File: config.mk
export PLATFORM = ihp-sg13g2
export DESIGN_NAME = criptografia_gost
export DESIGN_NICKNAME = d
export VERILOG_FILES = /design/src/rtl/gost_pkg.sv /design/src/rtl/gost_round.sv /design/src/rtl/criptografia_gost.sv
export SDC_FILE = /design/constraint.sdc
export NUM_CORES = 1
export LEC_CHECK = 0
export BUFFER_PORTS_ARGS = -buffer_cell sg13g2_buf_4
export CELL_PAD_IN_SITES_DETAIL_PLACEMENT = 1
export CELL_PAD_IN_SITES_GLOBAL_PLACEMENT = 1
export CORE_MARGIN = 20
export CORE_UTILIZATION = 42
export CTS_CLUSTER_SIZE = 8
export DETAILED_ROUTE_END_ITERATION = 12
export HOLD_SLACK_MARGIN = 0.06
export PLACE_DENSITY = 0.84
export SYNTH_ARGS = -nofsm -noshare
export SYNTH_HDL_FRONTEND = slang
export SYNTH_SLANG_ARGS = --single-unit
File: constraint.sdc
create_clock -name clock -period 2.99 [get_ports clock]
set_input_delay 0.299 -clock clock [delete_from_list [all_inputs] [get_ports clock]]
set_output_delay 0.299 -clock clock [all_outputs]
set_load 0.05 [all_outputs]
File: src/rtl/gost_pkg.sv
// Shared constants, types, S-box table and key schedule for the GOST 28147-89 core.
package gost_pkg;

    localparam int unsigned BLOCK_W = 64;
    localparam int unsigned KEY_W   = 256;
    localparam int unsigned ROUNDS  = 32;
    localparam int unsigned HALF_W  = 32;
    localparam int unsigned NKEYS   = 8;
    localparam int unsigned RND_W   = 5;
    localparam int unsigned KIDX_W  = 3;

    typedef enum logic [1:0] {
        ST_IDLE,
        ST_RUN,
        ST_DONE
    } state_t;

    typedef struct packed {
        logic [HALF_W-1:0] l;
        logic [HALF_W-1:0] r;
    } block_t;

    // Index NKEYS-1 holds K0 (key_i[255:224]), index 0 holds K7.
    typedef logic [NKEYS-1:0][HALF_W-1:0] key_t;

    // SBOX[j][n]: S-box S(j+1) applied to nibble j of the round sum.
    localparam logic [3:0] SBOX [NKEYS][16] = '{
        '{4'h4, 4'hA, 4'h9, 4'h2, 4'hD, 4'h8, 4'h0, 4'hE, 4'h6, 4'hB, 4'h1, 4'hC, 4'h7, 4'hF, 4'h5, 4'h3},
        '{4'hE, 4'hB, 4'h4, 4'hC, 4'h6, 4'hD, 4'hF, 4'hA, 4'h2, 4'h3, 4'h8, 4'h1, 4'h0, 4'h7, 4'h5, 4'h9},
        '{4'h5, 4'h8, 4'h1, 4'hD, 4'hA, 4'h3, 4'h4, 4'h2, 4'hE, 4'hF, 4'hC, 4'h7, 4'h6, 4'h0, 4'h9, 4'hB},
        '{4'h7, 4'hD, 4'hA, 4'h1, 4'h0, 4'h8, 4'h9, 4'hF, 4'hE, 4'h4, 4'h6, 4'hC, 4'hB, 4'h2, 4'h5, 4'h3},
        '{4'h6, 4'hC, 4'h7, 4'h1, 4'h5, 4'hF, 4'hD, 4'h8, 4'h4, 4'hA, 4'h9, 4'hE, 4'h0, 4'h3, 4'hB, 4'h2},
        '{4'h4, 4'hB, 4'hA, 4'h0, 4'h7, 4'h2, 4'h1, 4'hD, 4'h3, 4'h6, 4'h8, 4'h5, 4'h9, 4'hC, 4'hF, 4'hE},
        '{4'hD, 4'hB, 4'h4, 4'h1, 4'h3, 4'hF, 4'h5, 4'h9, 4'h0, 4'hA, 4'hE, 4'h7, 4'h6, 4'h8, 4'h2, 4'hC},
        '{4'h1, 4'hF, 4'hD, 4'h0, 4'h5, 4'h7, 4'hA, 4'h4, 4'h9, 4'h2, 4'h3, 4'hE, 4'h6, 4'hB, 4'h8, 4'hC}
    };

    // Subkey number for a round: forward order, then reversed for the last 8 (enc) or last 24 (dec).
    function automatic logic [KIDX_W-1:0] key_idx(input logic [RND_W-1:0] rnd, input logic enc);
        logic rev;
        rev = enc ? (rnd >= RND_W'(24)) : (rnd >= RND_W'(8));
        return rev ? (KIDX_W'(7) - rnd[KIDX_W-1:0]) : rnd[KIDX_W-1:0];
    endfunction

endpackage

File: src/rtl/gost_round.sv
// One combinational GOST Feistel round: substitution, rotate-left-11, XOR into L, swap.
module gost_round
    import gost_pkg::*;
(
    input  logic [HALF_W-1:0] i_l,
    input  logic [HALF_W-1:0] i_r,
    input  logic [HALF_W-1:0] i_k,
    output logic [HALF_W-1:0] o_l_c,
    output logic [HALF_W-1:0] o_r_c
);

    logic [HALF_W-1:0] w_sum;
    logic [HALF_W-1:0] w_sub;
    logic [HALF_W-1:0] w_rot;

    assign w_sum = i_r + i_k;

    for (genvar j = 0; j < int'(NKEYS); j++) begin : g_sbox
        assign w_sub[4*j +: 4] = SBOX[j][w_sum[4*j +: 4]];
    end

    assign w_rot = {w_sub[HALF_W-12:0], w_sub[HALF_W-1:HALF_W-11]};
    assign o_l_c = i_r;
    assign o_r_c = i_l ^ w_rot;

endmodule

File: src/rtl/criptografia_gost.sv
// Iterative GOST 28147-89 block cipher: one round per clock behind a start/busy/ready handshake.
module criptografia_gost
    import gost_pkg::*;
(
    input  logic               clock,
    input  logic               reset,
    input  logic               start,
    input  logic               enc_dec,
    input  logic [BLOCK_W-1:0] data_i,
    input  logic [KEY_W-1:0]   key_i,
    output logic [BLOCK_W-1:0] data_o,
    output logic               busy,
    output logic               ready_o
);

    state_t             r_state;
    state_t             w_state_nxt;
    logic [HALF_W-1:0]  r_l;
    logic [HALF_W-1:0]  r_r;
    logic [HALF_W-1:0]  w_l_nxt;
    logic [HALF_W-1:0]  w_r_nxt;
    key_t               r_key;
    key_t               w_key_nxt;
    logic               r_mode;
    logic               w_mode_nxt;
    logic [RND_W-1:0]   r_round;
    logic [RND_W-1:0]   w_round_nxt;
    logic [BLOCK_W-1:0] r_data_o;
    logic [BLOCK_W-1:0] w_data_nxt;
    logic               r_busy;
    logic               w_busy_nxt;
    logic               r_ready;
    logic               w_ready_nxt;

    block_t             w_in;
    logic [KIDX_W-1:0]  w_kidx;
    logic [HALF_W-1:0]  w_subkey;
    logic [HALF_W-1:0]  w_l_rnd;
    logic [HALF_W-1:0]  w_r_rnd;

    assign w_in     = data_i;
    assign w_kidx   = key_idx(r_round, r_mode);
    assign w_subkey = r_key[KIDX_W'(7) - w_kidx];

    gost_round u_round (
        .i_l   (r_l),
        .i_r   (r_r),
        .i_k   (w_subkey),
        .o_l_c (w_l_rnd),
        .o_r_c (w_r_rnd)
    );

    // Next-state and datapath control.
    always_comb begin
        w_state_nxt = r_state;
        w_l_nxt     = r_l;
        w_r_nxt     = r_r;
        w_key_nxt   = r_key;
        w_mode_nxt  = r_mode;
        w_round_nxt = r_round;
        w_data_nxt  = r_data_o;
        w_busy_nxt  = r_busy;
        w_ready_nxt = 1'b0;
        unique case (r_state)
            ST_IDLE: begin
                if (start) begin
                    w_l_nxt     = w_in.l;
                    w_r_nxt     = w_in.r;
                    w_key_nxt   = key_i;
                    w_mode_nxt  = enc_dec;
                    w_round_nxt = '0;
                    w_busy_nxt  = 1'b1;
                    w_state_nxt = ST_RUN;
                end
            end
            ST_RUN: begin
                w_l_nxt     = w_l_rnd;
                w_r_nxt     = w_r_rnd;
                w_round_nxt = r_round + RND_W'(1);
                if (r_round == RND_W'(ROUNDS - 1)) begin
                    w_busy_nxt  = 1'b0;
                    w_state_nxt = ST_DONE;
                end
            end
            ST_DONE: begin
                // The final swap is not undone: R goes out in the upper half.
                w_data_nxt  = {r_r, r_l};
                w_ready_nxt = 1'b1;
                w_state_nxt = ST_IDLE;
            end
            default: begin
                w_state_nxt = ST_IDLE;
            end
        endcase
    end

    always_ff @(posedge clock or negedge reset) begin
        if (!reset) begin
            r_state  <= ST_IDLE;
            r_l      <= '0;
            r_r      <= '0;
            r_key    <= '0;
            r_mode   <= 1'b0;
            r_round  <= '0;
            r_data_o <= '0;
            r_busy   <= 1'b0;
            r_ready  <= 1'b0;
        end else begin
            r_state  <= w_state_nxt;
            r_l      <= w_l_nxt;
            r_r      <= w_r_nxt;
            r_key    <= w_key_nxt;
            r_mode   <= w_mode_nxt;
            r_round  <= w_round_nxt;
            r_data_o <= w_data_nxt;
            r_busy   <= w_busy_nxt;
            r_ready  <= w_ready_nxt;
        end
    end

    assign data_o  = r_data_o;
    assign busy    = r_busy;
    assign ready_o = r_ready;

endmodule

File: ihp-sg13g2_excerpts/config.mk
# Some lines of ihp-sg13g2/config.mk
# The design's config.mk overrides what is set with ?=.
export DONT_USE_CELLS += \
sg13g2_lgcp_1 \
sg13g2_sighold \
sg13g2_slgcp_1 \
sg13g2_dfrbp_2
export IO_PLACER_V ?= Metal2
export IO_PLACER_H ?= Metal3
export CORE_MARGIN ?= 17.5
export PLACE_DENSITY ?= 0.65
export MIN_ROUTING_LAYER    ?= Metal2
export MAX_ROUTING_LAYER    ?= Metal5
File: ihp-sg13g2_excerpts/tech.lef
# Some lines of ihp-sg13g2/lef/sg13g2_tech.lef
LAYER Metal2
  TYPE ROUTING ;
  DIRECTION VERTICAL ;
  PITCH 0.48 ;
  WIDTH 0.20 ;
END Metal2
LAYER Metal3
  TYPE ROUTING ;
  DIRECTION HORIZONTAL ;
  PITCH 0.42 ;
  WIDTH 0.20 ;
END Metal3
LAYER Metal4
  TYPE ROUTING ;
  DIRECTION VERTICAL ;
  PITCH 0.48 ;
  WIDTH 0.20 ;
END Metal4
LAYER Metal5
  TYPE ROUTING ;
  DIRECTION HORIZONTAL ;
  PITCH 0.42 ;
  WIDTH 0.20 ;
END Metal5
# Some lines of ihp-sg13g2/lef/sg13g2_stdcell.lef
SITE CoreSite
  CLASS CORE ;
  SIZE 0.48 BY 3.78 ;
END CoreSite
File: ihp-sg13g2_excerpts/setRC.tcl
# Some lines of ihp-sg13g2/setRC.tcl
# Resistance in kohm and capacitance in pF, per um of wire. Final timing uses extracted values instead.
set_layer_rc -layer Metal2 -resistance 2.53519E-03 -capacitance 1.69121E-04
set_layer_rc -layer Metal3 -resistance 1.54329E-03 -capacitance 1.82832E-04
set_layer_rc -layer Metal4 -resistance 6.31424E-04 -capacitance 1.66454E-04
set_layer_rc -layer Metal5 -resistance 6.84051E-04 -capacitance 8.57431E-05
set_wire_rc -signal -resistance 2.07259E-03 -capacitance 1.73072E-04
set_wire_rc -clock -resistance 2.48603E-03 -capacitance 1.44812E-04
File: ihp-sg13g2_excerpts/cells.lib
/* An excerpt, not the whole library; the values are those that the flow read. It holds, for a
   selection of cell families, the type with the most instances after synthesis of run 1. It also
   covers part of the worst setup path after synthesis of run 1. Delay tables are given for some
   arcs of that path. Where several tables fit an arc's edges, the slowest sets its delay; tables
   that set no delay on this path are left out. Everything else is left out. */
/* ihp-sg13g2/lib/sg13g2_stdcell_typ_1p20V_25C.lib */
library (sg13g2_stdcell_typ_1p20V_25C) {
  delay_model : table_lookup;
  capacitive_load_unit (1,pf);
  leakage_power_unit : "1pW";
  time_unit : "1ns";
  voltage_unit : "1V";
  input_threshold_pct_fall : 50;
  input_threshold_pct_rise : 50;
  nom_temperature : 25;
  nom_voltage : 1.2;
  output_threshold_pct_fall : 50;
  output_threshold_pct_rise : 50;
  slew_lower_threshold_pct_fall : 20;
  slew_lower_threshold_pct_rise : 20;
  slew_upper_threshold_pct_fall : 80;
  slew_upper_threshold_pct_rise : 80;
  operating_conditions (sg13g2_stdcell_typ_1p20V_25C) {
    process : 1;
    temperature : 25;
    voltage : 1.2;
  }
  lu_table_template (TIMING_DELAY_7x7ds1) {
    variable_1 : input_net_transition;
    variable_2 : total_output_net_capacitance;
  }
  cell (sg13g2_a22oi_1) {
    area : 10.8486;
    pin (Y) {
      direction : "output";
      function : "!((A1*A2)+(B1*B2))";
      timing () {
        related_pin : "A1";
        timing_sense : negative_unate;
        timing_type : combinational;
        when : "(A2 * B1)";
        cell_rise (TIMING_DELAY_7x7ds1) {
          index_1 ("0.0186, 0.0966, 0.174, 0.3294, 0.6408, 1.263, 2.5074");
          index_2 ("0.001, 0.0234, 0.039, 0.0648, 0.108, 0.18, 0.3");
          values ( \
            "0.0540753, 0.18555, 0.275741, 0.42466, 0.673304, 1.08868, 1.77972", \
            "0.082028, 0.218856, 0.30942, 0.458536, 0.708053, 1.12288, 1.8149", \
            "0.0986505, 0.246579, 0.337953, 0.48735, 0.737021, 1.15301, 1.84438", \
            "0.11957, 0.295256, 0.392474, 0.545019, 0.79541, 1.21098, 1.90293", \
            "0.143134, 0.372397, 0.485575, 0.65223, 0.911946, 1.33081, 2.02332", \
            "0.166266, 0.481339, 0.623826, 0.822824, 1.11447, 1.55669, 2.25885", \
            "0.194289, 0.6241, 0.817698, 1.07641, 1.43095, 1.94219, 2.70033" \
          );
        }
      }
    }
    pin (A1) {
      direction : "input";
      capacitance : 0.00310361;
    }
    pin (A2) {
      direction : "input";
      capacitance : 0.00309569;
    }
    pin (B1) {
      direction : "input";
      capacitance : 0.00303787;
    }
    pin (B2) {
      direction : "input";
      capacitance : 0.00301539;
    }
  }
  cell (sg13g2_buf_4) {
    area : 14.5152;
    pin (X) {
      direction : "output";
      function : "A";
      timing () {
        related_pin : "A";
        timing_sense : positive_unate;
        timing_type : combinational;
        cell_rise (TIMING_DELAY_7x7ds1) {
          index_1 ("0.0186, 0.0966, 0.174, 0.3294, 0.6408, 1.263, 2.5074");
          index_2 ("0.001, 0.0936, 0.156, 0.2592, 0.432, 0.72, 1.2");
          values ( \
            "0.0708627, 0.146472, 0.190494, 0.262318, 0.382614, 0.582578, 0.915767", \
            "0.112562, 0.189354, 0.233147, 0.305124, 0.425221, 0.625319, 0.958699", \
            "0.142069, 0.221334, 0.264958, 0.336668, 0.456993, 0.657009, 0.989728", \
            "0.186016, 0.270647, 0.313167, 0.384914, 0.504516, 0.704125, 1.03711", \
            "0.250398, 0.343617, 0.387176, 0.458528, 0.576566, 0.774763, 1.10751", \
            "0.343592, 0.452729, 0.497676, 0.567669, 0.685707, 0.882699, 1.21466", \
            "0.476174, 0.609273, 0.659483, 0.731131, 0.84833, 1.04444, 1.3752" \
          );
        }
      }
    }
    pin (A) {
      direction : "input";
      capacitance : 0.00370215;
    }
  }
  cell (sg13g2_dfrbpq_1) {
    area : 48.9888;
    cell_leakage_power : 510.516;
    pin (Q) {
      direction : "output";
      function : "IQ";
    }
    pin (CLK) {
      direction : "input";
      capacitance : 0.00276968;
    }
    pin (D) {
      direction : "input";
      capacitance : 0.00141962;
    }
    pin (RESET_B) {
      direction : "input";
      capacitance : 0.00508666;
    }
    ff (IQ,IQN) {
      clear : "RESET_B'";
      clocked_on : "CLK";
      next_state : "D";
    }
  }
  cell (sg13g2_mux2_1) {
    area : 18.144;
    cell_leakage_power : 246.339;
    pin (X) {
      direction : "output";
      function : "(!S*A0)+(S*A1)";
      timing () {
        related_pin : "S";
        timing_sense : negative_unate;
        timing_type : combinational;
        when : "(A0 * !A1)";
        cell_fall (TIMING_DELAY_7x7ds1) {
          index_1 ("0.0186, 0.0966, 0.174, 0.3294, 0.6408, 1.263, 2.5074");
          index_2 ("0.001, 0.0234, 0.039, 0.0648, 0.108, 0.18, 0.3");
          values ( \
            "0.138607, 0.204684, 0.240811, 0.299048, 0.395457, 0.555442, 0.821987", \
            "0.171992, 0.237997, 0.274246, 0.332492, 0.428918, 0.58914, 0.855724", \
            "0.193266, 0.259153, 0.295551, 0.353757, 0.450214, 0.610351, 0.876965", \
            "0.223782, 0.289763, 0.326061, 0.384371, 0.480781, 0.640974, 0.90745", \
            "0.268417, 0.334422, 0.370815, 0.429111, 0.525507, 0.685743, 0.952196", \
            "0.330238, 0.396961, 0.433315, 0.491585, 0.588106, 0.748273, 1.01484", \
            "0.412935, 0.481315, 0.517845, 0.576458, 0.672935, 0.833431, 1.0999" \
          );
        }
      }
    }
    pin (A0) {
      direction : "input";
      capacitance : 0.00278055;
    }
    pin (A1) {
      direction : "input";
      capacitance : 0.00288461;
    }
    pin (S) {
      direction : "input";
      capacitance : 0.00505031;
    }
  }
  cell (sg13g2_o21ai_1) {
    area : 9.072;
    cell_leakage_power : 126.64;
    pin (Y) {
      direction : "output";
      function : "!((A1+A2)*B1)";
    }
    pin (A1) {
      direction : "input";
      capacitance : 0.00337155;
    }
    pin (A2) {
      direction : "input";
      capacitance : 0.0033406;
    }
    pin (B1) {
      direction : "input";
      capacitance : 0.00320963;
    }
  }
}
After elaboration in Yosys (flattened, before gate mapping):

Memories as Yosys holds them, arrays and structs flattened.
Index checks and enable logic that the tools add are counted.

* add/sub/neg operators: 4
* order comparisons: 11
* bitwise gates (word level): 9
* equal/unequal tests: 5
* shifts and indexed selects: 0
* $mul: 0
* reduce and logical (&&, ||, !) cells: 6
* mux-type cells: 33
* div/mod/pow operators: 0

Operators by type and width (count)
* $pmux W32 S2: 2
* $bmux W32 S3: 1
* $mux W32: 3
* $mux W4: 16
* $ge A5 B5 Y1 const B: 9
* $not A4 Y5: 8
* $add A32 B32 Y32: 1
* $xor A32 B32 Y32: 1
* $pmux W5 S2: 1
* $reduce_and A2 Y1: 3
* $sub A3 B3 Y3 const A: 2
* $add A5 B1 Y5 const B: 1
* $eq A5 B5 Y1 const B: 1
* $ge A5 B4 Y1 const B: 1
* $mux W5: 1
* $lt A3 B4 Y1 const B: 1
* $mux W1: 4
* $mux W2: 2
* $ne A2 B2 Y1 const B: 2
* $pmux W2 S2: 1
* $mux W3: 1
* $reduce_and A3 Y1: 1
* $eq A2 B1 Y1 const B: 1
* $eq A2 B2 Y1 const B: 1
* other kinds (3): 3

* memory bits (read-only): 512
* memory bits (writable): 0
* latch bits: 0
* flip-flop bits (word level): 394
* memories kept: 8
* input bits: 324

Memories
* (name not given): words 16, width 4, rd ports 1, clocked after Yosys merged registers in 0, write ports 0, line gost_round.sv:19 `assign w_sub[4*j +: 4] = SBOX[j][w_sum[4*j +: 4]];`
* (name not given): words 16, width 4, rd ports 1, clocked after Yosys merged registers in 0, write ports 0, line gost_round.sv:19
* (name not given): words 16, width 4, rd ports 1, clocked after Yosys merged registers in 0, write ports 0, line gost_round.sv:19
* (name not given): words 16, width 4, rd ports 1, clocked after Yosys merged registers in 0, write ports 0, line gost_round.sv:19
* (name not given): words 16, width 4, rd ports 1, clocked after Yosys merged registers in 0, write ports 0, line gost_round.sv:19
* (name not given): words 16, width 4, rd ports 1, clocked after Yosys merged registers in 0, write ports 0, line gost_round.sv:19
* 2 more memories

Logic depth before layout (Yosys ltp):

Gate-level depths: netlist of run 1.

* word-level depth: 13
* gate-level depth with buffers: 29

Modules after synthesis:

Synthesis of run 1 repeated with hierarchy kept, for this count alone.

* cell total of the unflattened synthesis: 2279
* area total of the unflattened synthesis: 43597.0 um^2

Modules (own cells, without submodules)
* criptografia_gost: cells each 1673, area an instance 37472.0 um^2, seq. area each 19301.6 um^2, times used 1
* gost_round: cells each 606, area an instance 6125.0 um^2, seq. area each 0.0 um^2, times used 1

Least setup slack after synthesis of run 1:

Ideal clock, no wire load.

* path kind: reg2reg
* from: reg r_round[3]
* to: reg r_r[10]
* data required time: 2857 ps
* stages on the path, launching flop included: 28
* clock period less this slack: 3265 ps
* data arrival time: 3132 ps
* slack: -275 ps
* cells stage by stage: dfrbpq_1 buf_8 nand2b_2 buf_8 a21o_1 buf_4 buf_16 xnor2_1 buf_4 mux2_1 a221oi_1 buf_4 xnor2_1 or4_1 a21oi_2 o21ai_1 a22oi_1 or4_1 buf_4 a221oi_1 or4_1 buf_2 a221oi_1 buf_2 or3_1 nand4_1 a21oi_1 a221oi_1

* longest elaborated chain between the ends: 13

Ends and longest elaborated chain
* start, declared: line criptografia_gost.sv:26 `logic [RND_W-1:0] r_round;`
* start signal, assigned: line criptografia_gost.sv:114 `r_round <= w_round_nxt;`
* $ge A5 B4 Y1 or $ge A5 B5 Y1 (tied branches): line gost_pkg.sv:41 `rev = enc ? (rnd >= RND_W'(24)) : (rnd >= RND_W'(8));`
* $mux W1 *: line gost_pkg.sv:41
* $mux W3 *: line gost_pkg.sv:42 `return rev ? (KIDX_W'(7) - rnd[KIDX_W-1:0]) : rnd[KIDX_W-1:0];`
* $sub A3 B3 Y3 *: line criptografia_gost.sv:43 `assign w_subkey = r_key[KIDX_W'(7) - w_kidx];`
* $bmux W32 S3 *: line criptografia_gost.sv:43
* $mux W32 (implied by the code) *: line criptografia_gost.sv:43
* $add A32 B32 Y32 *: line gost_round.sv:16 `assign w_sum = i_r + i_k;`
* $not A4 Y5 (implied by the code) *: line gost_round.sv:19
* $mem_v2 Z16 W4 *
* $mux W4 (implied by the code) * (2 in series): line gost_round.sv:19
* $xor A32 B32 Y32 *: line gost_round.sv:24 `assign o_r_c = i_l ^ w_rot;`
* $pmux W32 S2 *: line criptografia_gost.sv:64 `unique case (r_state)`
* end signal, assigned: line criptografia_gost.sv:111 `r_r <= w_r_nxt;`
* end, declared: line criptografia_gost.sv:19 `logic [HALF_W-1:0] r_r;`

Every way passes the cells marked *; elsewhere a longest branch is shown, timed or not. The select of a mux whose other input is x is not followed.
A chain may end at the register's enable or synchronous reset.

Worst setup path in the final report of run 1:

* from: reg r_round[3]
* to: reg r_r[23]

The elaborated chain is that of the path after synthesis.

Cells and area after synthesis of run 1, for the excerpt's cell types:

Cells by type
* mux2_1: count 396, total area 7185.0 um^2
* dfrbpq_1: count 394, total area 19301.6 um^2
* o21ai_1: count 204, total area 1850.7 um^2
* a22oi_1: count 22, total area 238.7 um^2
* buf_4: count 19, total area 275.8 um^2
* types not in the excerpt (35): count 1112, total area 11822.6 um^2
* all cells: count 2147, total area 40674.4 um^2

Slew, load and delay along the worst setup path after synthesis of run 1:

Ideal clock, no wire load.

* path kind: reg2reg
* clock arrival at the launching flip-flop: 0.0000 ns

Arc by arc
* dfrbpq_1: arc CLK to Q, transitions rise to fall, slew at the input 0.0000 ns, fanout 1, load capacitance 0.0084 pF, arc delay 0.1635 ns, output arrival 0.1635 ns
* buf_8: arc A to X, transitions fall to fall, slew at the input 0.0358 ns, fanout 6, load capacitance 0.0164 pF, arc delay 0.0767 ns, output arrival 0.2402 ns
* nand2b_2: arc A_N to Y, transitions fall to fall, slew at the input 0.0224 ns, fanout 1, load capacitance 0.0084 pF, arc delay 0.1029 ns, output arrival 0.3431 ns
* buf_8: arc A to X, transitions fall to fall, slew at the input 0.0464 ns, fanout 5, load capacitance 0.0174 pF, arc delay 0.0821 ns, output arrival 0.4252 ns
* a21o_1: arc A2 to X, transitions fall to fall, slew at the input 0.0231 ns, fanout 1, load capacitance 0.0036 pF, arc delay 0.1097 ns, output arrival 0.5349 ns
* buf_4: arc A to X, transitions fall to fall, slew at the input 0.0291 ns, fanout 3, load capacitance 0.0269 pF, arc delay 0.0855 ns, output arrival 0.6204 ns
* buf_16: arc A to X, transitions fall to fall, slew at the input 0.0355 ns, fanout 10, load capacitance 0.0484 pF, arc delay 0.0796 ns, output arrival 0.7000 ns
* xnor2_1: arc B to Y, transitions fall to rise, slew at the input 0.0255 ns, fanout 1, load capacitance 0.0039 pF, arc delay 0.0667 ns, output arrival 0.7667 ns
* buf_4: arc A to X, transitions rise to rise, slew at the input 0.0654 ns, fanout 4, load capacitance 0.0191 pF, arc delay 0.1108 ns, output arrival 0.8775 ns
* mux2_1: arc S to X, transitions rise to fall, slew at the input 0.0381 ns, fanout 1, load capacitance 0.0030 pF, arc delay 0.1527 ns, output arrival 1.0302 ns
* a221oi_1: arc A2 to Y, transitions fall to rise, slew at the input 0.0353 ns, fanout 1, load capacitance 0.0039 pF, arc delay 0.1506 ns, output arrival 1.1808 ns
* buf_4: arc A to X, transitions rise to rise, slew at the input 0.1186 ns, fanout 8, load capacitance 0.0265 pF, arc delay 0.1423 ns, output arrival 1.3232 ns
* [4 not listed]
* a22oi_1: arc A1 to Y, transitions fall to rise, slew at the input 0.0605 ns, fanout 3, load capacitance 0.0113 pF, arc delay 0.1306 ns, output arrival 1.9731 ns
* or4_1: arc C to X, transitions rise to rise, slew at the input 0.1347 ns, fanout 1, load capacitance 0.0039 pF, arc delay 0.1244 ns, output arrival 2.0975 ns
* buf_4: arc A to X, transitions rise to rise, slew at the input 0.0329 ns, fanout 6, load capacitance 0.0183 pF, arc delay 0.0927 ns, output arrival 2.1902 ns
* a221oi_1: arc A2 to Y, transitions rise to fall, slew at the input 0.0361 ns, fanout 2, load capacitance 0.0052 pF, arc delay 0.0814 ns, output arrival 2.2716 ns
* or4_1: arc A to X, transitions fall to fall, slew at the input 0.0884 ns, fanout 1, load capacitance 0.0026 pF, arc delay 0.2159 ns, output arrival 2.4875 ns
* buf_2: arc A to X, transitions fall to fall, slew at the input 0.0408 ns, fanout 3, load capacitance 0.0089 pF, arc delay 0.0821 ns, output arrival 2.5696 ns
* a221oi_1: arc B2 to Y, transitions fall to rise, slew at the input 0.0279 ns, fanout 1, load capacitance 0.0027 pF, arc delay 0.1256 ns, output arrival 2.6952 ns
* buf_2: arc A to X, transitions rise to rise, slew at the input 0.1035 ns, fanout 4, load capacitance 0.0119 pF, arc delay 0.1126 ns, output arrival 2.8078 ns
* or3_1: arc C to X, transitions rise to rise, slew at the input 0.0393 ns, fanout 1, load capacitance 0.0031 pF, arc delay 0.0723 ns, output arrival 2.8801 ns
* nand4_1: arc D to Y, transitions rise to fall, slew at the input 0.0278 ns, fanout 1, load capacitance 0.0030 pF, arc delay 0.1023 ns, output arrival 2.9824 ns
* a21oi_1: arc A1 to Y, transitions fall to rise, slew at the input 0.0774 ns, fanout 1, load capacitance 0.0029 pF, arc delay 0.0782 ns, output arrival 3.0606 ns
* a221oi_1: arc A1 to Y, transitions rise to fall, slew at the input 0.0571 ns, fanout 1, load capacitance 0.0014 pF, arc delay 0.0711 ns, output arrival 3.1317 ns

* data arrival time: 3.1317 ns
* data required time: 2.8569 ns
* slack: -0.2748 ns

==> results of run 1 <==
[per-layer routing]
metal	GRT usage [%]	routed length, um	up-vias
Metal5	0	16	-
Metal4	0.356	4830	6
Metal3	21.7	59400	690
Metal2	29.6	60500	9784
Metal1	-	-	9661
[sequential cells by signal, summed over array words and instances (netlist names)]
name and count:
r_l 32, r_mode 1, r_key 256, r_round 5, data_o 64, ready_o 1
r_state 2, r_r 32, busy 1
[timing repair]
action	in CTS	in global routing
gates resized for setup	88	38
cloned	0	0
pin swaps	89	82
setup buffers	96	50
endpoints found under the setup margin	28	32
[synthesized netlist by cell type, drive strengths merged]
master	instances	area, um^2
nand3b	6	76.2
nor4	13	163
nor2	112	813
o21ai	204	1850
nor2b	39	357
or3	9	114
nand3	35	318
nand2b	34	314
a21oi	112	1050
a22oi	22	239
buf	215	2080
dfrbpq	394	19300
mux2	397	7200
mux4	48	1830
or4	6	87.1
and3	4	50.8
and2	23	209
or2	17	154
xnor2	58	842
a221oi	33	479
a21o	31	396
nand2	167	1210
and4	2	29.0
nand4	15	163
inv	65	359
nor3	53	495
xor2	33	479
[logic make-up after synthesis]
| group | after synthesis |
|---|---|
| compound gates | 402 |
| xor+xnor | 91 |
| buf+inv | 280 |
| simple gates | 535 |
| flops | 394 |
| mux | 445 |
[worst max-delay path: cells and delay by family (launching register included)]
kind,cells,cell delay [ns]
flops,1,0.19
simple gates,5,0.82
buf+inv,9,0.95
mux,1,0.18
xor+xnor,1,0.09
compound gates,12,1.32
[through the flow]
| step | setup TNS [ns] | cells |
|---|---|---|
| floorplan | -1.13 | 2147 |
| global placement | -7.36 | 2845 |
| detailed placement | -11.92 | 2846 |
| CTS | -7.73 | 2998 |
| global route | -19.48 | 3027 |
| finish | -13.92 | 3027 |
[how the worst min path moves through the flow]
stage	from	to
after global routing	key_i[237]	r_key[237]
after CTS	key_i[237]	r_key[237]
after global placement	r_r[4]	r_l[4]
after detailed placement	data_o[4]	data_o[4]
final	key_i[230]	r_key[230]
after floorplan	r_r[4]	r_l[4]
[cell type report]
type | count | area (um^2)
clock buffers | 66 | 2990
fillers | 5931 | 41800
inverters | 65 | 363
multi-input cells | 1473 | 19300
flip-flops and latches | 394 | 19300
repair buffers | 1029 | 11500
==> results.yml, run 1 <==
status:
  status: "complete, but fails checks"
  violations: "setup timing"
critical_path:
  crit_arrival_ns: 3.84
  cp_data_required_time_ns: 3.14
  crit-reg2reg-launch: "r_round[3]"
  startpoint_type: "register"
  worstRegToRegCells: 28
  cp-startpoint: "r_round[3]"
  crit_slowest_cell: "nor4_1"
  slowest_delay_ns: 0.28
  r2r_slack_ns: -0.70
  criticalPathCategory: "register to register"
  path_max_fanout: 4
  worstReg2RegEnd: "r_r[23]"
  end_kind: "register"
  endpoint: "r_r[23]"
timing:
  timing.final.crit_share_pct: 124
  final_period_minus_worst_setup_slack_ns: 3.69
  drv_fanout: 0
  fin_hold_ws_ns: 0.172
  tightest_slew_ns: 0.800
  slew_headroom_pct: 68.1
  finClkSkew_ns: 0.0157
  fmax_mhz: 271
  setup_ws_ns: -0.705
  rsz0062_at_grt: "true"
  finalMaxSlewViolations: 0
  final_hold_viol_count: 0
  finalSetupViolCount: 28
place:
  dp.final_hpwl_mm: 94.6
  dpl_cell_area_um2: 48900
  port_buffers: 389
  pre_cts_slack_ns: -0.551
  gp_congestion: 0.611
grt:
  antenna_found_initial: 0
  grt_pass1_vias: 20800
  grt-ovfl-total: 0
  grt_max_degree: 9
  grtUsageTotal_pct: 12.7
  grt_pass1_wl_mm: 177
floorplanning:
  dieArea_um2: 123000
  die_h_um: 351
  die_w_um: 351
  num_rows: 81
  coreArea_um2: 95200
  n_tap_cell: 0
  start_util_pct: 42.7
  ios: 390
cts:
  cts_tree: "done"
  ctsHoldBuffers: 0
  clk_latency_ns: 0.30
  cts.sinks: 394
  cts-root-buf: "buf_16"
  cts_buffers: 59
  clockBufferDepth: 3
  clkTransAtPathRegs_ns: 0.03
  htree_levels: 3
logic_synthesis:
  synth_nets: 2471
  synth_mux_area_share_pct: 22.2
  synth_cells: 2147
  ys_ff_latch: 394
  synth_comb_area_leader: "multiplexers"
  avgSynthCellArea_um2: 18.9
  synth_xor_xnor_area_share_pct: 3.25
  synth-warning-count: 1
  synth_area_um2: 40700
  synth-compound-area-share_pct: 9.88
  synth-simple-area-share_pct: 11.2
  ys_seq_area_share_pct: 47.5
  synth_cell_types: 40
detailed_routing:
  avgRoutedWirePerCell_um: 41.2
  drc: 0
  drtIter0Drc: 1208
  first_pass_iters: 4
  wirelength_mm: 125
  vias: 20100
  vias_per_cell: 6.65
  ant_nets: 0
hold_path:
  holdCritPathClass: "primary input to register"
  hold_path_depth: 3
layout:
  post-route-util_pct: 56.1
  area_delta_synth_final_pct: 31.3
  final_cell_mix: "buf_1 (469), buf_4 (406), mux2_1 (393), dfrbpq_1 (393), o21ai_1 (204)"
  fin_nets: 3346
  diodes: 0
  layout_commonest_cell: "buf_1"
  drive_gt1_share_pct: 23.6
  final_area_um2: 53400
job:
  cap_viol_max_count: 0
Power of run 1 is left out: the tool's default activity adds up to more than one toggle a clock period on the data nets, which glitch-free logic cannot reach.
==> inputs of run 2 (changes only) <==
Settings changed: ABC_AREA set to 1, CORE_UTILIZATION 42 to 41, PLACE_DENSITY 0.84 to 0.85.
==> results.yml, run 2 <==
logic_synthesis:
  yosysTopAreaCell: "dfrbpq_1"
  synth_cell_types: 30
  synth-warning-count: 1
  avgSynthCellArea_um2: 16.3
  synth_common_cells: "dfrbpq_1 (394), nand2_1 (343), o21ai_1 (302)"
  synth-main-ff-cell: "dfrbpq_1"
  synth_nets: 2612
  synth_area_um2: 37300
  synth_top_area_share_pct: 51.8
  synth_cells: 2288
  ys_seq_area_share_pct: 51.8
  yosysMostFrequentCell: "dfrbpq_1"
  ys_ff_latch: 394
  yosys-top-cells-area: "dfrbpq_1 (52%), mux2_1 (9.2%), o21ai_1 (7.4%)"
detailed_routing:
  wl_metal4_mm: 6.55
  drtIter0Drc: 1379
  ant_nets: 0
  wirelength_mm: 118
  first_pass_iters: 5
  vias: 20700
  drc: 0
  vias_per_cell: 6.31
  avgRoutedWirePerCell_um: 36.0
  wl_metal3_mm: 48.2
  wl_metal2_mm: 63.2
layout:
  final_cell_mix: "buf_1 (563), dfrbpq_1 (392), buf_4 (391), o21ai_1 (302), nand2_1 (294)"
  largest-register: "r_key"
  drive_gt1_share_pct: 22.6
  multi_input_area_um2: 15700
  final_area_um2: 50400
  diodes: 0
  area_delta_synth_final_pct: 35.3
  fillCellCount: 5972
  layout_commonest_cell: "buf_1"
  largest_reg_flops: 256
  seqCellArea_um2: 19300
  fin_nets: 3598
critical_path:
  crit_arrival_ns: 4.36
  criticalPathCategory: "register to register"
  slowest_delay_ns: 0.21
  critPathMostFrequentCell: "buf_1"
  startpoint_type: "register"
  path_max_fanout: 5
  crit_slowest_cell: "xnor2_1"
  cp_data_required_time_ns: 3.16
  end_kind: "register"
floorplanning:
  dieArea_um2: 117000
  num_rows: 79
  n_tap_cell: 0
  start_util_pct: 41.4
  die_w_um: 341
  die_h_um: 341
  coreArea_um2: 89900
  ios: 390
timing:
  final_hold_viol_count: 0
  rsz0062_at_grt: "true"
  finalMaxSlewViolations: 0
  timing.final.crit_share_pct: 140
  fmax_mhz: 238
  tightest_slew_ns: 0.558
  final_period_minus_worst_setup_slack_ns: 4.19
  slew_headroom_pct: 77.7
  setup_ws_ns: -1.20
  fin_tns_setup_ns: -22.88
  finClkSkew_ns: 0.0240
  finalSetupViolCount: 30
  drv_fanout: 0
cts:
  clkTransAtPathRegs_ns: 0.03
  htree_levels: 3
  clk_latency_ns: 0.31
  clockBufferDepth: 3
  cts.sinks: 394
  cts_buffers: 59
  cts-root-buf: "buf_16"
  cts_tree: "done"
grt:
  grt-ovfl-total: 0
  grtUsageTotal_pct: 12.5
  antenna_found_initial: 0
  grt_pass1_vias: 20900
  grt_max_degree: 9
  grt_pass1_wl_mm: 167
status:
  status: "complete, but fails checks"
  violations: "setup timing"
place:
  gp_congestion: 0.604
  dp.final_hpwl_mm: 88.4
  dpl_cell_area_um2: 45500
  port_buffers: 389
hold_path:
  holdCritPathClass: "primary input to register"
job:
  cap_viol_max_count: 0
run 2: worst paths after layout:
path | slack [ns] | cells past startpoint | start | to
worst max-delay path | -1.20 | 44 | r_round[4] | r_r[11]
worst min-delay path | 0.17 | 3 | key_i[156] | r_key[156]
worst max register to register | -1.20 | 44 | r_round[4] | r_r[11]
worst min register to register | 0.30 | 2 | r_key[212] | r_key[212]
max in group asynchronous | 1.74 | 6 | reset | r_key[117]
min in group asynchronous | 0.23 | 1 | reset | data_o[45]
run 2: critical path, delay by kind of cell (launching register included):
| family | cells | cell delay [ns] |
|---|---|---|
| and+or+nand+nor | 11 | 1.20 |
| buffers and inverters | 27 | 1.96 |
| xor gates and xnor gates | 1 | 0.21 |
| DFF | 1 | 0.19 |
| AOI/OAI and AO/OA | 5 | 0.49 |
run 2: through the flow:
step,std cells,worst slack [ns],utilization (%),hold slack [ns]
5_1_grt,3279,-1.43,56.1,0.0931
3_5_place_dp,3048,-0.624,50.7,0.294
4_1_cts,3226,-0.555,55.3,0.0910
6_report,3279,-1.20,56.1,0.165
3_3_place_gp,3048,-0.355,50.7,0.283
2_1_floorplan,2288,-0.159,-,0.267
run 2: logic make-up (layout without fill, tap and decap cells):
kind of cell    count (synthesis)  count (layout)  synth area share [%]
compound gates                580             580                  14.7
xor+xnor                       58              58                  2.26
buf+inv                       370            1361                  7.13
flops                         394             394                  51.8
mux                           189             189                  9.21
simple gates                  697             697                  14.9
run 2: timing repair:
item                                    4_1_cts  5_1_grt
hold buffers                                  0        0
pin swaps                                    48       84
setup buffers                               120      127
resized for setup                            82       82
endpoints found under the setup margin       20       32
run 2: layout make-up:
class | instances | share of cell area (%)
Clock buffer | 66 | 5.94
Timing Repair Buffer | 1059 | 22.0
Sequential cell | 394 | 38.3
Multi-Input combinational cell | 1524 | 31.1
Inverter | 236 | 2.63
run 2: per-layer routing:
layer | vias to the layer above | global-route usage (%) | part of all wire [%]
Metal5 | - | 0 | 0.057
Metal4 | 11 | 1.10 | 5.5
Metal3 | 715 | 18.4 | 41
Metal2 | 10100 | 32.2 | 54
Metal1 | 9902 | - | -
Power of run 2 is left out for the same reason.
==> inputs of run 3 (changes only) <==
Settings changed: SKIP_LAST_GASP set to 1.
Clock period 2.99 ns to 3.4 ns, I/O delays scaled along.
==> results.yml, run 3 (synthesis gave the netlist of run 2 again) <==
status:
  status: "complete, but fails checks"
  violations: "setup timing"
timing:
  finClkSkew_ns: 0.0128
  rsz0062_at_grt: "true"
  fmax_mhz: 246
  tightest_slew_ns: 0.456
  finalSetupViolCount: 17
  fin_hold_ws_ns: 0.215
  drv_fanout: 0
  slew_headroom_pct: 81.8
  final_hold_viol_count: 0
  setup_ws_ns: -0.668
  finalMaxSlewViolations: 0
  timing.final.crit_share_pct: 120
  final_period_minus_worst_setup_slack_ns: 4.07
cts:
  cts_buffers: 59
  clkTransAtPathRegs_ns: 0.03
  cts.sinks: 394
  clk_latency_ns: 0.29
  ctsHoldBuffers: 0
  clockBufferDepth: 3
  cts_tree: "done"
  cts-root-buf: "buf_16"
  htree_levels: 3
detailed_routing:
  avgRoutedWirePerCell_um: 35.4
  first_pass_iters: 4
  wirelength_mm: 109
  highest-signal-layer: "Metal4"
  wl_metal4_mm: 4.23
  drc: 0
  wl_metal3_mm: 46.5
  drtIter0Drc: 1198
  wl_metal2_mm: 58.7
  ant_nets: 0
  vias_per_cell: 6.29
  vias: 19500
place:
  port_buffers: 389
  dpl_cell_area_um2: 44500
  gp_congestion: 0.587
  pre_cts_slack_ns: -0.257
  dp.final_hpwl_mm: 85.6
layout:
  final_cell_mix: "buf_1 (428), buf_4 (393), dfrbpq_1 (392), nand2_1 (314), o21ai_1 (302)"
  final_area_um2: 48600
  area_delta_synth_final_pct: 30.5
  multi_input_area_um2: 15500
  layout_commonest_cell: "buf_1"
  fillCellCount: 5967
  drive_gt1_share_pct: 20.9
  largest-register: "r_key"
  seqCellArea_um2: 19300
  post-route-util_pct: 54.1
  fin_nets: 3412
  largest_reg_flops: 256
  diodes: 0
grt:
  grt_max_degree: 9
  grt_pass1_wl_mm: 157
  antenna_found_initial: 0
  grtUsageTotal_pct: 11.7
  grt_pass1_vias: 20000
  grt-ovfl-total: 0
floorplanning:
  coreArea_um2: 89900
  die_w_um: 341
  die_h_um: 341
  ios: 390
  n_tap_cell: 0
  start_util_pct: 41.4
  num_rows: 79
  dieArea_um2: 117000
job:
  cap_viol_max_count: 0
critical_path:
  crit_slowest_cell: "xor2_1"
  path_max_fanout: 5
  slowest_delay_ns: 0.22
  cp_num_buf_inv: 25
  cp_data_required_time_ns: 3.56
  cp_top_family: "buffers and inverters"
  startpoint_type: "register"
  end_kind: "register"
  critPathMostFrequentCell: "buf_1"
  r2r_slack_ns: -0.67
  criticalPathCategory: "register to register"
  crit_arrival_ns: 4.23
hold_path:
  holdCritPathClass: "primary input to register"
-- run 3: path summary, 6_finish.rpt --
kind / startpoint / endpoint / cells after the start
setup / recovery: r_round[3] / r_r[11] / 41
hold reg to reg: r_r[14] / r_l[14] / 2
setup reg to reg: r_round[3] / r_r[11] / 41
min in group asynchronous: reset / data_o[35] / 1
hold / removal: key_i[225] / r_key[225] / 3
max in group asynchronous: reset / r_key[217] / 6
-- run 3: final cells by class --
| cell class | count | area share, % |
|---|---|---|
| flip-flops and latches | 394 | 39.7 |
| multi-input cells | 1524 | 32.0 |
| repair buffers | 873 | 19.5 |
| clock buffers | 66 | 6.16 |
| inverters | 236 | 2.70 |
-- run 3: what timing repair did --
action / 4_1_cts / 5_1_grt
gates resized for setup: 29 / 72
pin swaps: 21 / 66
setup buffers: 62 / 80
endpoints found under the setup margin: 13 / 30
-- run 3: routing by layer --
metal,GRT usage [%],up-vias
Metal2,30.1,9394
Metal3,17.8,541
Metal1,-,9521
Metal5,0,-
Metal4,0.294,0
-- run 3: worst min-delay path, cell delays in order --
cell     delay [ns]
buf_4          0.06
nand2_1        0.03
o21ai_1        0.04
-- run 3: per-stage QoR --
step | instances | TNS, ns
global route | 3093 | -13.55
detailed placement | 2923 | -1.96
CTS | 3049 | -1.50
global placement | 2923 | -0.0322
floorplan | 2288 | 0
finish | 3093 | -6.55
Power of run 3 is left out for the same reason.
